===== config.mk =====
export PLATFORM = ihp-sg13g2
export DESIGN_NAME = alu_64bit_flat
export DESIGN_NICKNAME = d
export VERILOG_FILES = /design/src/rtl/alu_64bit_if.sv /design/src/rtl/alu_64bit.sv /design/src/flat_wrapper.sv
export SDC_FILE = /design/constraint.sdc
export NUM_CORES = 1
export LEC_CHECK = 0
export BUFFER_PORTS_ARGS = -buffer_cell sg13g2_buf_4
export CAP_MARGIN = 20
export CELL_PAD_IN_SITES_DETAIL_PLACEMENT = 2
export CELL_PAD_IN_SITES_GLOBAL_PLACEMENT = 2
export CORE_ASPECT_RATIO = 2
export CORE_UTILIZATION = 33
export CTS_BUF_LIST = sg13g2_buf_2 sg13g2_buf_4 sg13g2_buf_8
export CTS_CLUSTER_SIZE = 8
export DETAILED_ROUTE_END_ITERATION = 7
export PLACE_DENSITY = 0.76
export SLEW_MARGIN = 20
export SYNTH_ARGS = -nofsm -noshare
export SYNTH_HDL_FRONTEND = slang
export SYNTH_SLANG_ARGS = --single-unit

===== constraint.sdc =====
create_clock -name clk -period 2.6 [get_ports clk]
set_input_delay 0.39 -clock clk [delete_from_list [all_inputs] [get_ports clk]]
set_output_delay 0.39 -clock clk [all_outputs]
set_load 0.01 [all_outputs]

===== src/rtl/alu_64bit_if.sv =====
// Operand/result bundle for alu_64bit.
// Under ALU64_FLAGS_EN the bundle also carries the registered zero/ovf flags.
interface alu_64bit_if;
  logic [63:0] a;
  logic [63:0] b;
  logic        cin;
  logic [1:0]  op;
  logic        in_valid;
  logic [63:0] s;
  logic        cout;
  logic        out_valid;
`ifdef ALU64_FLAGS_EN
  logic        zero;
  logic        ovf;
`endif

  modport master (
    output a, b, cin, op, in_valid,
    input  s, cout, out_valid
`ifdef ALU64_FLAGS_EN
    , input zero, ovf
`endif
  );

  modport slave (
    input  a, b, cin, op, in_valid,
    output s, cout, out_valid
`ifdef ALU64_FLAGS_EN
    , output zero, ovf
`endif
  );
endinterface


===== src/rtl/alu_64bit.sv =====
// Registered 64-bit NOR/XOR/ADD/SUB execute-stage ALU, latency 1.
// Optional macro ALU64_FLAGS_EN adds registered zero/ovf flags.
module alu_64bit (
  input  logic          clk,
  input  logic          rst_n,
  alu_64bit_if.slave    bus
);

  logic        sub;
  logic [63:0] bx;
  logic        ci;
  logic [64:0] sum;
  logic [63:0] res;
  logic        c;
`ifdef ALU64_FLAGS_EN
  logic        v;
`endif

  // One shared adder; subtract is a + ~b + ~cin.
  always_comb begin
    sub = (bus.op == 2'b11);
    bx  = sub ? ~bus.b : bus.b;
    ci  = sub ? ~bus.cin : bus.cin;
    sum = {1'b0, bus.a} + {1'b0, bx} + {64'd0, ci};
    res = '0;
    c   = 1'b0;
`ifdef ALU64_FLAGS_EN
    v   = 1'b0;
`endif
    unique case (1'b1)
      bus.op == 2'b00: res = ~(bus.a | bus.b);
      bus.op == 2'b01: res = bus.a ^ bus.b;
      bus.op[1]: begin
        res = sum[63:0];
        c   = sum[64];
`ifdef ALU64_FLAGS_EN
        v   = (bus.a[63] == bx[63]) &&
              (sum[63] != bus.a[63]);
`endif
      end
      default: res = '0;
    endcase
  end

  always_ff @(posedge clk or negedge rst_n) begin
    if (!rst_n) begin
      bus.s         <= '0;
      bus.cout      <= 1'b0;
      bus.out_valid <= 1'b0;
`ifdef ALU64_FLAGS_EN
      bus.zero      <= 1'b0;
      bus.ovf       <= 1'b0;
`endif
    end else begin
      bus.out_valid <= bus.in_valid;
      if (bus.in_valid) begin
        bus.s    <= res;
        bus.cout <= c;
`ifdef ALU64_FLAGS_EN
        bus.zero <= (res == 64'd0);
        bus.ovf  <= v;
`endif
      end
    end
  end

endmodule


===== src/flat_wrapper.sv =====
// flat-port wrapper written by rule: the top's interface ports become plain ports
module alu_64bit_flat 
  (clk, rst_n, bus_a, bus_b, bus_cin, bus_op, bus_in_valid, bus_s, bus_cout, bus_out_valid);
  alu_64bit_if bus_i ();
  input  logic clk;
  input  logic rst_n;
  input wire logic [$bits(bus_i.a)-1:0] bus_a;
  input wire logic [$bits(bus_i.b)-1:0] bus_b;
  input wire logic [$bits(bus_i.cin)-1:0] bus_cin;
  input wire logic [$bits(bus_i.op)-1:0] bus_op;
  input wire logic [$bits(bus_i.in_valid)-1:0] bus_in_valid;
  output wire logic [$bits(bus_i.s)-1:0] bus_s;
  output wire logic [$bits(bus_i.cout)-1:0] bus_cout;
  output wire logic [$bits(bus_i.out_valid)-1:0] bus_out_valid;
  assign bus_i.a = bus_a;
  assign bus_i.b = bus_b;
  assign bus_i.cin = bus_cin;
  assign bus_i.op = bus_op;
  assign bus_i.in_valid = bus_in_valid;
  assign bus_s = bus_i.s;
  assign bus_cout = bus_i.cout;
  assign bus_out_valid = bus_i.out_valid;
  alu_64bit u_core (.clk(clk), .rst_n(rst_n), .bus(bus_i));
endmodule

===== ihp-sg13g2_excerpts/config.mk =====
# Excerpt of ihp-sg13g2/config.mk
# The design's config.mk overrides what is set with ?=.
export DONT_USE_CELLS += \
sg13g2_lgcp_1 \
sg13g2_sighold \
sg13g2_slgcp_1 \
sg13g2_dfrbp_2
export MIN_ROUTING_LAYER    ?= Metal2
export MAX_ROUTING_LAYER    ?= Metal5

===== ihp-sg13g2_excerpts/tech.lef =====
# Excerpt of ihp-sg13g2/lef/sg13g2_tech.lef
LAYER Metal2
  TYPE ROUTING ;
  DIRECTION VERTICAL ;
  PITCH 0.48 ;
  WIDTH 0.20 ;
END Metal2
LAYER Metal3
  TYPE ROUTING ;
  DIRECTION HORIZONTAL ;
  PITCH 0.42 ;
  WIDTH 0.20 ;
END Metal3
LAYER Metal4
  TYPE ROUTING ;
  DIRECTION VERTICAL ;
  PITCH 0.48 ;
  WIDTH 0.20 ;
END Metal4
LAYER Metal5
  TYPE ROUTING ;
  DIRECTION HORIZONTAL ;
  PITCH 0.42 ;
  WIDTH 0.20 ;
END Metal5
# Excerpt of ihp-sg13g2/lef/sg13g2_stdcell.lef
SITE CoreSite
  CLASS CORE ;
  SIZE 0.48 BY 3.78 ;
END CoreSite

===== ihp-sg13g2_excerpts/setRC.tcl =====
# Excerpt of ihp-sg13g2/setRC.tcl
# Resistance in kohm and capacitance in pF, per um of wire. Final timing uses extracted values instead.
set_layer_rc -layer Metal2 -resistance 2.53519E-03 -capacitance 1.69121E-04
set_layer_rc -layer Metal3 -resistance 1.54329E-03 -capacitance 1.82832E-04
set_layer_rc -layer Metal4 -resistance 6.31424E-04 -capacitance 1.66454E-04
set_layer_rc -layer Metal5 -resistance 6.84051E-04 -capacitance 8.57431E-05
set_wire_rc -signal -resistance 2.07259E-03 -capacitance 1.73072E-04
set_wire_rc -clock -resistance 2.48603E-03 -capacitance 1.44812E-04

===== ihp-sg13g2_excerpts/cells.lib =====
/* Parts of the Liberty data used for synthesis and timing (excerpt, values as in the source). It
   holds, for a selection of cell families, the type with the most total area after synthesis of run
   1. It also covers part of the worst setup path after layout of run 1. Delay tables are given for
   some arcs of that path, cut to the rows and columns near its slews and loads. Of an arc's
   conditions, only those that set its delay on the path are kept. The other tables are samples, cut
   to their first index points. Everything else is left out. */
/* ihp-sg13g2/lib/sg13g2_stdcell_typ_1p20V_25C.lib */
library (sg13g2_stdcell_typ_1p20V_25C) {
  delay_model : table_lookup;
  capacitive_load_unit (1,pf);
  leakage_power_unit : "1pW";
  time_unit : "1ns";
  voltage_unit : "1V";
  input_threshold_pct_fall : 50;
  input_threshold_pct_rise : 50;
  nom_temperature : 25;
  nom_voltage : 1.2;
  output_threshold_pct_fall : 50;
  output_threshold_pct_rise : 50;
  slew_lower_threshold_pct_fall : 20;
  slew_lower_threshold_pct_rise : 20;
  slew_upper_threshold_pct_fall : 80;
  slew_upper_threshold_pct_rise : 80;
  operating_conditions (sg13g2_stdcell_typ_1p20V_25C) {
    process : 1;
    temperature : 25;
    voltage : 1.2;
  }
  lu_table_template (TIMING_DELAY_7x7ds1) {
    variable_1 : input_net_transition;
    variable_2 : total_output_net_capacitance;
  }
  power_lut_template (passive_POWER_7x1ds1) {
    variable_1 : input_transition_time;
  }
  cell (sg13g2_a21oi_2) {
    area : 14.5152;
    pin (Y) {
      direction : "output";
      function : "!((A1*A2)+B1)";
      max_capacitance : 0.6;
      timing () {
        related_pin : "A1";
        timing_sense : negative_unate;
        timing_type : combinational;
        cell_fall (TIMING_DELAY_7x7ds1) {
          index_1 ("0.0186, 0.0966");
          index_2 ("0.001, 0.0468, 0.078");
          values ( \
            "0.0360945, 0.133629, 0.197825", \
            "0.0637239, 0.17566, 0.240317" \
          );
        }
      }
    }
    pin (A1) {
      direction : "input";
      capacitance : 0.00581304;
    }
    pin (A2) {
      direction : "input";
      capacitance : 0.00608028;
    }
    pin (B1) {
      direction : "input";
      capacitance : 0.00564011;
    }
  }
  cell (sg13g2_buf_16) {
    area : 45.36;
    pin (X) {
      direction : "output";
      function : "A";
      max_capacitance : 4.8;
      timing () {
        related_pin : "A";
        timing_sense : positive_unate;
        timing_type : combinational;
        cell_fall (TIMING_DELAY_7x7ds1) {
          index_1 ("0.0186, 0.0966");
          index_2 ("0.001, 0.3744");
          values ( \
            "0.0631229, 0.12956", \
            "0.100157, 0.167888" \
          );
        }
      }
    }
    pin (A) {
      direction : "input";
      capacitance : 0.0170499;
    }
  }
  cell (sg13g2_dfrbpq_1) {
    area : 48.9888;
    cell_leakage_power : 510.516;
    pin (Q) {
      direction : "output";
      function : "IQ";
      max_capacitance : 0.3;
    }
    pin (CLK) {
      direction : "input";
      capacitance : 0.00276968;
      internal_power () {
        rise_power (passive_POWER_7x1ds1) {
          index_1 ("0.0186, 0.0966");
          values ( \
            "0.0110468, 0.0106605" \
          );
        }
      }
    }
    pin (D) {
      direction : "input";
      capacitance : 0.00141962;
    }
    pin (RESET_B) {
      direction : "input";
      capacitance : 0.00508666;
    }
    ff (IQ,IQN) {
      clear : "RESET_B'";
      clocked_on : "CLK";
      next_state : "D";
    }
  }
  cell (sg13g2_mux2_1) {
    area : 18.144;
    pin (X) {
      direction : "output";
      function : "(!S*A0)+(S*A1)";
      max_capacitance : 0.3;
      timing () {
        related_pin : "S";
        timing_sense : negative_unate;
        timing_type : combinational;
        when : "(A0 * !A1)";
        cell_rise (TIMING_DELAY_7x7ds1) {
          index_1 ("0.0186, 0.0966");
          index_2 ("0.001, 0.0234, 0.039");
          values ( \
            "0.115562, 0.184804, 0.228487", \
            "0.148863, 0.218209, 0.261906" \
          );
        }
      }
    }
    pin (A0) {
      direction : "input";
      capacitance : 0.00278055;
    }
    pin (A1) {
      direction : "input";
      capacitance : 0.00288461;
    }
    pin (S) {
      direction : "input";
      capacitance : 0.00505031;
    }
  }
  cell (sg13g2_nand4_1) {
    area : 10.8864;
    pin (Y) {
      direction : "output";
      function : "!(A*B*C*D)";
      max_capacitance : 0.3;
      timing () {
        related_pin : "A";
        timing_sense : negative_unate;
        timing_type : combinational;
        cell_fall (TIMING_DELAY_7x7ds1) {
          index_1 ("0.0186, 0.0966");
          index_2 ("0.001, 0.0234");
          values ( \
            "0.0571422, 0.23621", \
            "0.0832838, 0.269501" \
          );
        }
      }
    }
    pin (A) {
      direction : "input";
      capacitance : 0.00287103;
    }
    pin (B) {
      direction : "input";
      capacitance : 0.00301034;
    }
    pin (C) {
      direction : "input";
      capacitance : 0.00302907;
    }
    pin (D) {
      direction : "input";
      capacitance : 0.00299934;
    }
  }
  cell (sg13g2_o21ai_1) {
    area : 9.072;
    cell_leakage_power : 126.64;
    pin (Y) {
      direction : "output";
      function : "!((A1+A2)*B1)";
      max_capacitance : 0.3;
    }
    pin (A1) {
      direction : "input";
      capacitance : 0.00337155;
    }
    pin (A2) {
      direction : "input";
      capacitance : 0.0033406;
    }
    pin (B1) {
      direction : "input";
      capacitance : 0.00320963;
    }
  }
  cell (sg13g2_xnor2_1) {
    area : 14.5152;
    cell_leakage_power : 194.767;
    pin (Y) {
      direction : "output";
      function : "!(A^B)";
      max_capacitance : 0.3;
    }
    pin (A) {
      direction : "input";
      capacitance : 0.00562179;
    }
    pin (B) {
      direction : "input";
      capacitance : 0.00508831;
    }
  }
}

; ---- Cells and area after synthesis of run 1, for the excerpt's cell types
[synth_cells_by_type]
columns = cell, count, area_um2
row1 = dfrbpq_1, 66, 3233.3
row2 = xnor2_1, 182, 2641.8
row3 = o21ai_1, 233, 2113.8
row4 = mux2_1, 61, 1106.8
row5 = nand4_1, 36, 391.9
row6 = buf_16, 4, 181.4
row7 = a21oi_2, 7, 101.6
row8 = types not in the excerpt (28), 1745, 16303.2
row9 = total, 2334, 26073.8

; ---- Worst setup path after layout of run 1, arc by arc
; Loads are pin plus wire capacitance. Wire resistance can move a delay away from a plain table lookup.
[layout_path_start]
path_kind = input to register
input_arrival_ns = 0.3900
[layout_arcs]
columns = cell, arc, edges, wire_delay_in_ns, input_slew_ns, fanout, output_load_pF, cell_delay_ns, out_arrival_ns
row1 = buf_16, A->X, rise->rise, 0.0002, 0.0005, 4, 0.0423, 0.0550, 0.4453
row2 = nand2_2, B->Y, rise->fall, 0.0012, 0.0232, 2, 0.0261, 0.0896, 0.5361
row3 = buf_2, A->X, fall->fall, 0.0004, 0.0864, 1, 0.0144, 0.1108, 0.6474
row4 = buf_8, A->X, fall->fall, 0.0003, 0.0358, 3, 0.0410, 0.0851, 0.7328
row5 = buf_16, A->X, fall->fall, 0.0010, 0.0303, 6, 0.1011, 0.0848, 0.8186
row6 = mux2_1, S->X, fall->rise, 0.0030, 0.0346, 1, 0.0081, 0.1442, 0.9659
row7 = nand4_1, A->Y, rise->fall, 0.0001, 0.0497, 1, 0.0072, 0.1181, 1.0841
row8 = buf_4, A->X, fall->fall, 0.0001, 0.1149, 4, 0.0227, 0.1209, 1.2051
row9 = a221oi_1, A1->Y, fall->rise, 0.0004, 0.0342, 1, 0.0066, 0.1631, 1.3686
row10 = nor2_1, B->Y, rise->fall, 0.0001, 0.1520, 1, 0.0144, 0.1070, 1.4758
row11 = a221oi_1, A2->Y, fall->rise, 0.0003, 0.0793, 1, 0.0116, 0.2375, 1.7136
row12 = buf_2, A->X, rise->rise, 0.0002, 0.2058, 2, 0.0228, 0.1596, 1.8734
row13 = a21oi_2, A1->Y, rise->fall, 0.0008, 0.0614, 1, 0.0178, 0.0897, 1.9638
row14 = buf_8, A->X, fall->fall, 0.0004, 0.0732, 2, 0.0330, 0.1000, 2.0642
row15 = buf_8, A->X, fall->fall, 0.0019, 0.0289, 2, 0.0134, 0.0723, 2.1384
row16 = nand2b_1, A_N->Y, fall->fall, 0.0001, 0.0209, 2, 0.0110, 0.1062, 2.2447
row17 = a221oi_1, B2->Y, fall->rise, 0.0002, 0.0754, 1, 0.0071, 0.1830, 2.4279
row18 = buf_2, A->X, rise->rise, 0.0001, 0.1549, 3, 0.0206, 0.1425, 2.5705
row19 = a21oi_2, B1->Y, rise->fall, 0.0004, 0.0557, 2, 0.0143, 0.0486, 2.6195
row20 = buf_2, A->X, fall->fall, 0.0001, 0.0631, 1, 0.0104, 0.0945, 2.7141
row21 = nor4_2, C->Y, fall->rise, 0.0002, 0.0297, 1, 0.0119, 0.1602, 2.8745
row22 = xnor2_1, B->Y, rise->fall, 0.0002, 0.1618, 1, 0.0046, 0.1001, 2.9747
row23 = a22oi_1, B1->Y, fall->rise, 0.0000, 0.0577, 1, 0.0148, 0.1552, 3.1299
row24 = a21oi_1, A1->Y, rise->fall, 0.0003, 0.1589, 1, 0.0025, 0.0914, 3.2216
[layout_path_end]
arrival_ns = 3.2216
required_time_ns = 2.7263
slack_ns = -0.4953

==> metrics.cfg, run 1 <==
[clock_network]
worstSkewPairLatency_ps=260
cts_buffers=17
cts-root-buf=buf_8
clockBufferDepth=2
htreeDepth=4
cts_tree=done
cts_sinks=66
clkTransAtPathRegs_ps=30

[synth]
synthXorXnorAreaFrac_pct=13.9
synth_cells=2334
yosys.area_share.simple_pct=32.3
netlist-cell-type-count=35
synth_mux_area_share_pct=4.24
synth_compound_area_share_pct=24.2
synth_comb_area_leader=simple AND/OR/NAND/NOR gates
synth_area_leaders=dfrbpq_1 (12%), xnor2_1 (10%), o21ai_1 (8.1%)
yosys_warnings=1
avgSynthCellArea_um2=11.2
synth_nets=2468
syn_area_um2=26100
synth_top_area_share_pct=12.4
synth_top_area_cell=dfrbpq_1
ys_seq_area_share_pct=12.4
synth_seq_cells=66

[routing]
drcViolationCount=0
ant_nets=0
wl_um=119000
dr.first_iter.drc_count=1937
routed_via_density=6.97
first_pass_iters=5
dr_total_vias=21900
wire_per_inst_um=37.8

[finish]
final_common_cell=buf_1
area_delta_synth_final_pct=34.6
drive_gt1_share_pct=16.6
fillers=5579
stdcell_count=3140
num_antenna_cells=0
final_cell_mix=buf_1 (683), o21ai_1 (233), buf_4 (217)
final_util_pct=45.1
fin_nets=3262

[sta]
worst_pin_slew_ps=530
setup_viol=52
maxSlewViolCount=0
timing_hold_violations_final=0
slew_headroom_pct=78.9
setup_ws_ps=-495
drv_fanout=1
max_freq_mhz=323
rsz0062_at_grt=yes
tns_ps=-15260
period_minus_slack_ps=3100
fin_crit_sh_pct=119
fin_skew_ps=0

[floorplanning]
fp.dieH_um=433
num_rows=104
die_x_um=234
dieArea_um2=101000
ioPinCount=200
fp.coreArea_um2=77900
start_util_pct=33.5
nWellTaps=0

[worst_hold_path]
hold_end=u_core.bus.out_valid
holdCritStartpoint=bus_in_valid
hp-class=in2reg
whs_path_depth=1

[power]
intPower_mw=3.42
combPwrFrac_pct=54.4
p_sw_share_pct=39.3
clockPowerShare_pct=16.5
leakagePower_nw=2810
power_frac_seq_pct=29.1
power.switching_mw=2.22
powerDensity_nw_per_um2=161
ir_drop_v=0.00726

[global_route]
grt_pass1_wl_um=166000
grt.total_usage_pct=14.4
overflow=0
antenna_found_initial=0
grt_max_degree=17
grt_pass1_vias=21000

[place]
dpl.hpwl_um=83600
dp.cells=2973
gp_congestion=0.513
io_buffers=199
post-place-ws_ps=-728

[setup_path]
r2r_end=u_core.bus.s[38]
critical_path.startpoint_type=primary input
worst-r2r-cell-count=2
critical_path_peak_fanout=6
path_class=in2reg
rrSetupSlack_ps=2070
arrival_ps=3220
reg2reg_from=u_core.bus.s[38]
timing.critical_path.required_ps=2730
startpoint=bus_op[0]
end_kind=register

[run]
max-cap-violations=0

[run_status]
violations=max-fanout violations, negative setup slack
status=complete, but fails checks

## worst max-delay path by stage
stage,to,slack [ps]
2_1_floorplan,u_core.bus.s[53],20
3_3_place_gp,u_core.bus.s[53],-590
3_5_place_dp,u_core.bus.s[53],-730
4_1_cts,u_core.bus.s[53],-180
5_1_grt,u_core.bus.s[32],-590
6_report,u_core.bus.s[48],-500
## power by group through the flow
stage / Combinational (mW) / Sequential (mW) / Clock, mW
floorplan: 1.45 / 1.66 / 0
global placement: 2.44 / 1.65 / 0
detailed placement: 2.59 / 1.66 / 0
CTS: 2.76 / 1.64 / 0.948
global route: 3.29 / 1.66 / 1.00
finish: 3.06 / 1.64 / 0.932
## cell families (layout without fill, tap and decap cells)
logic type / after synthesis / in the layout
DFF: 66 / 66
and+or+nand+nor: 946 / 946
muxes: 61 / 61
xor gates and xnor gates: 250 / 250
buffers and inverters: 393 / 1199
AOI/OAI and AO/OA: 618 / 618
## flip-flops by register name (all words and copies together) (netlist names)
register	cells
u_core.bus.cout	1
u_core.bus.out_valid	1
u_core.bus.s	64
## critical path, stage by stage
cell,delay (ps)
buf_16,60
nand2_2,90
buf_2,110
buf_8,90
buf_16,80
mux2_1,140
nand4_1,120
buf_4,120
a221oi_1,160
nor2_1,110
a221oi_1,240
buf_2,160
a21oi_2,90
buf_8,100
buf_8,70
nand2b_1,110
a221oi_1,180
buf_2,140
a21oi_2,50
buf_2,90
nor4_2,160
xnor2_1,100
a22oi_1,160
a21oi_1,90
## per-stage QoR
stage	instance area, um2	power, mW	hold WS [ps]
after floorplan	26100	3.11	293
after global placement	32000	4.09	283
after detailed placement	32000	4.25	286
after CTS	34200	5.36	218
after global routing	35100	5.94	209
final	35100	5.64	262
## Yosys cell counts, drive strengths merged
| cell | n |
|---|---|
| nand2 | 216 |
| buf | 298 |
| a21o | 37 |
| xnor2 | 182 |
| a221oi | 73 |
| a21oi | 201 |
| o21ai | 233 |
| or4 | 9 |
| or2 | 38 |
| nor3 | 74 |
| nand4 | 36 |
| nand2b | 40 |
| xor2 | 68 |
| nor2 | 218 |
| a22oi | 74 |
| nand3 | 84 |
| inv | 95 |
| or3 | 16 |
| and2 | 62 |
| and3 | 32 |
| nor2b | 51 |
| dfrbpq | 66 |
| and4 | 33 |
| nor4 | 25 |
| mux2 | 61 |
| nand3b | 12 |
## routing by layer
layer   vias to the layer above  GRT usage (%)  wire length, um
Metal2                    10800           41.1            65600
Metal3                     1380           16.2            38500
Metal5                        -              0               34
Metal1                     9678              -                -
Metal4                       10           2.81            14400
## final cells by class
| cell class | count | area, um2 | area share [%] |
|---|---|---|---|
| multi-input combinational | 1875 | 20000 | 56.8 |
| timing repair buffer | 1073 | 10900 | 31.1 |
| sequential | 66 | 3230 | 9.21 |
| inverter | 95 | 519 | 1.48 |
| clock buffer | 17 | 401 | 1.14 |
| clock inverter | 14 | 76.2 | 0.217 |
## timing repair
item,4_1_cts,5_1_grt
hold buffers,0,0
resized for setup,117,121
pin swaps,93,143
cloned,0,0
endpoints found under the setup margin,43,53
endpoints found under the hold margin,0,0
setup buffers,107,75
No activity file was read; power rests on OpenSTA's default activity.
==> run 2, diff against run 1 <==
- RECOVER_POWER: default -> 50
==> run 2 against run 1 <==
Net effect: the flow still finishes with violations (max-fanout violations, negative setup slack); first-iteration DRC count is 3.7% lower; flip-flop and latch count stayed put; combinational power hardly changed; sequential share of layout area hardly changed; worst hold slack about the same; clock-buffer cell count stayed put; critical path type unchanged.
==> metrics.cfg, run 2 (synthesis results as in run 1) <==
[run_status]
status=complete, but fails checks
violations=max-fanout violations, negative setup slack

[sta]
slew_headroom_pct=78.8
fin_skew_ps=0
rsz0062_at_grt=yes
timing_hold_violations_final=0
worst_pin_slew_ps=531
period_minus_slack_ps=3110
drv_fanout=1
maxSlewViolCount=0
fin_crit_sh_pct=120
fin_worst_hold_slack_ps=262
setup_ws_ps=-514
max_freq_mhz=321
tns_ps=-15580
setup_viol=52

[finish]
area_delta_synth_final_pct=34.2
largest_reg_flops=64
stdcell_count=3140
drive_gt1_share_pct=15.9
top_register=u_core.bus.s
top_regs=u_core.bus.s (64), u_core.bus.cout (1), u_core.bus.out_valid (1)
final_common_cell=buf_1
final_area_um2=35000
fin_nets=3262
final_cell_mix=buf_1 (700), o21ai_1 (233), nor2_1 (205)
num_antenna_cells=0
fillers=5590

[setup_path]
end_kind=register
path_class=in2reg
arrival_ps=3240
critical_path.startpoint_type=primary input
critical_path_peak_fanout=6
timing.critical_path.required_ps=2730

[routing]
dr_total_vias=21900
wl_um=118000
dr.first_iter.drc_count=1865
drcViolationCount=0
ant_nets=0
routed_via_density=6.97
wire_per_inst_um=37.7
first_pass_iters=5

[place]
gp_congestion=0.513
dp.cells=2973
io_buffers=199
place_area_um2=32000
dpl.hpwl_um=83600

[floorplanning]
die_x_um=234
nWellTaps=0
fp.dieH_um=433
dieArea_um2=101000
fp.coreArea_um2=77900
start_util_pct=33.5
ioPinCount=200
num_rows=104

[power]
clockPowerShare_pct=16.6
intPower_mw=3.39
leakagePower_nw=2820
p_sw_share_pct=39.5
finalPower_mw=5.60
power_frac_seq_pct=29.2
power.switching_mw=2.21
ir_drop_v=0.00727
combPwrFrac_pct=54.2
powerDensity_nw_per_um2=160

[clock_network]
clkTransAtPathRegs_ps=30
htreeDepth=4
cts_buffers=17
cts-root-buf=buf_8
cts_sinks=66
clockBufferDepth=2
cts_hold_buffers=0
worstSkewPairLatency_ps=260
cts_tree=done

[run]
max-cap-violations=0

[global_route]
grt_pass1_wl_um=166000
grt_max_degree=17
overflow=0
antenna_found_initial=0
grt_pass1_vias=21000
grt.total_usage_pct=14.4

[worst_hold_path]
hp-class=in2reg

## run 2: power groups by stage
| stage | Clock (mW) | Sequential (mW) | Combinational, mW |
|---|---|---|---|
| finish | 0.928 | 1.64 | 3.04 |
| global route | 1.00 | 1.65 | 3.26 |
| CTS | 0.948 | 1.64 | 2.76 |
| detailed placement | 0 | 1.66 | 2.59 |
| global placement | 0 | 1.65 | 2.44 |
| floorplan | 0 | 1.66 | 1.45 |
## run 2: area by class of cell
type                       count  area (um2)  share of cell area [%]
inverter                      95         519                    1.48
clock buffer                  17         401                    1.15
multi-input combinational   1875       20000                    57.0
clock inverter                14        76.2                   0.218
timing repair buffer        1073       10800                    30.9
sequential                    66        3230                    9.24
## run 2: stage by stage
step / utilization (%) / setup slack [ps]
after global placement: 41.1 / -588
after floorplan: - / 16.8
after detailed placement: 41.1 / -728
final: 44.9 / -514
after global routing: 44.9 / -589
after CTS: 43.8 / -182
## run 2: worst max-delay path: stages
cell and delay, ps:
buf_16 60, nand2_2 90, buf_2 110, buf_8 80, buf_16 80, mux2_1 150
nand4_1 120, buf_4 120, a221oi_1 170, nor2_1 110, a221oi_1 240, buf_2 160
a21oi_2 90, buf_8 100, buf_8 70, nand2b_1 110, a221oi_1 180, buf_2 140
a21oi_2 50, buf_2 90, nor4_2 160, xnor2_1 100, a22oi_1 160, a21oi_1 90
## run 2: routing by layer
layer	wire, um	vias to the layer above	track usage, %	part of all wire (%)
Metal1	-	9681	-	-
Metal2	65700	10800	41.1	55
Metal3	38400	1384	16.2	32
Metal4	14300	8	2.81	12
Metal5	29	-	0	0.024
## run 2: worst paths after layout
path,start,to,slack [ps],depth (start not counted)
max in group asynchronous,rst_n,u_core.bus.s[2],1350,3
min reg2reg,u_core.bus.s[51],u_core.bus.s[51],290,2
min,bus_in_valid,u_core.bus.out_valid,260,1
max,bus_op[0],u_core.bus.s[48],-510,24
max reg2reg,u_core.bus.s[38],u_core.bus.s[38],2070,2
min in group asynchronous,rst_n,u_core.bus.s[16],610,1
## run 2: repair_timing
| action | in CTS | in global routing |
|---|---|---|
| gates resized for setup | 117 | 121 |
| setup buffers | 107 | 75 |
| endpoints found under the hold margin | 0 | 0 |
| endpoints found under the setup margin | 43 | 53 |
| pin swaps | 93 | 143 |
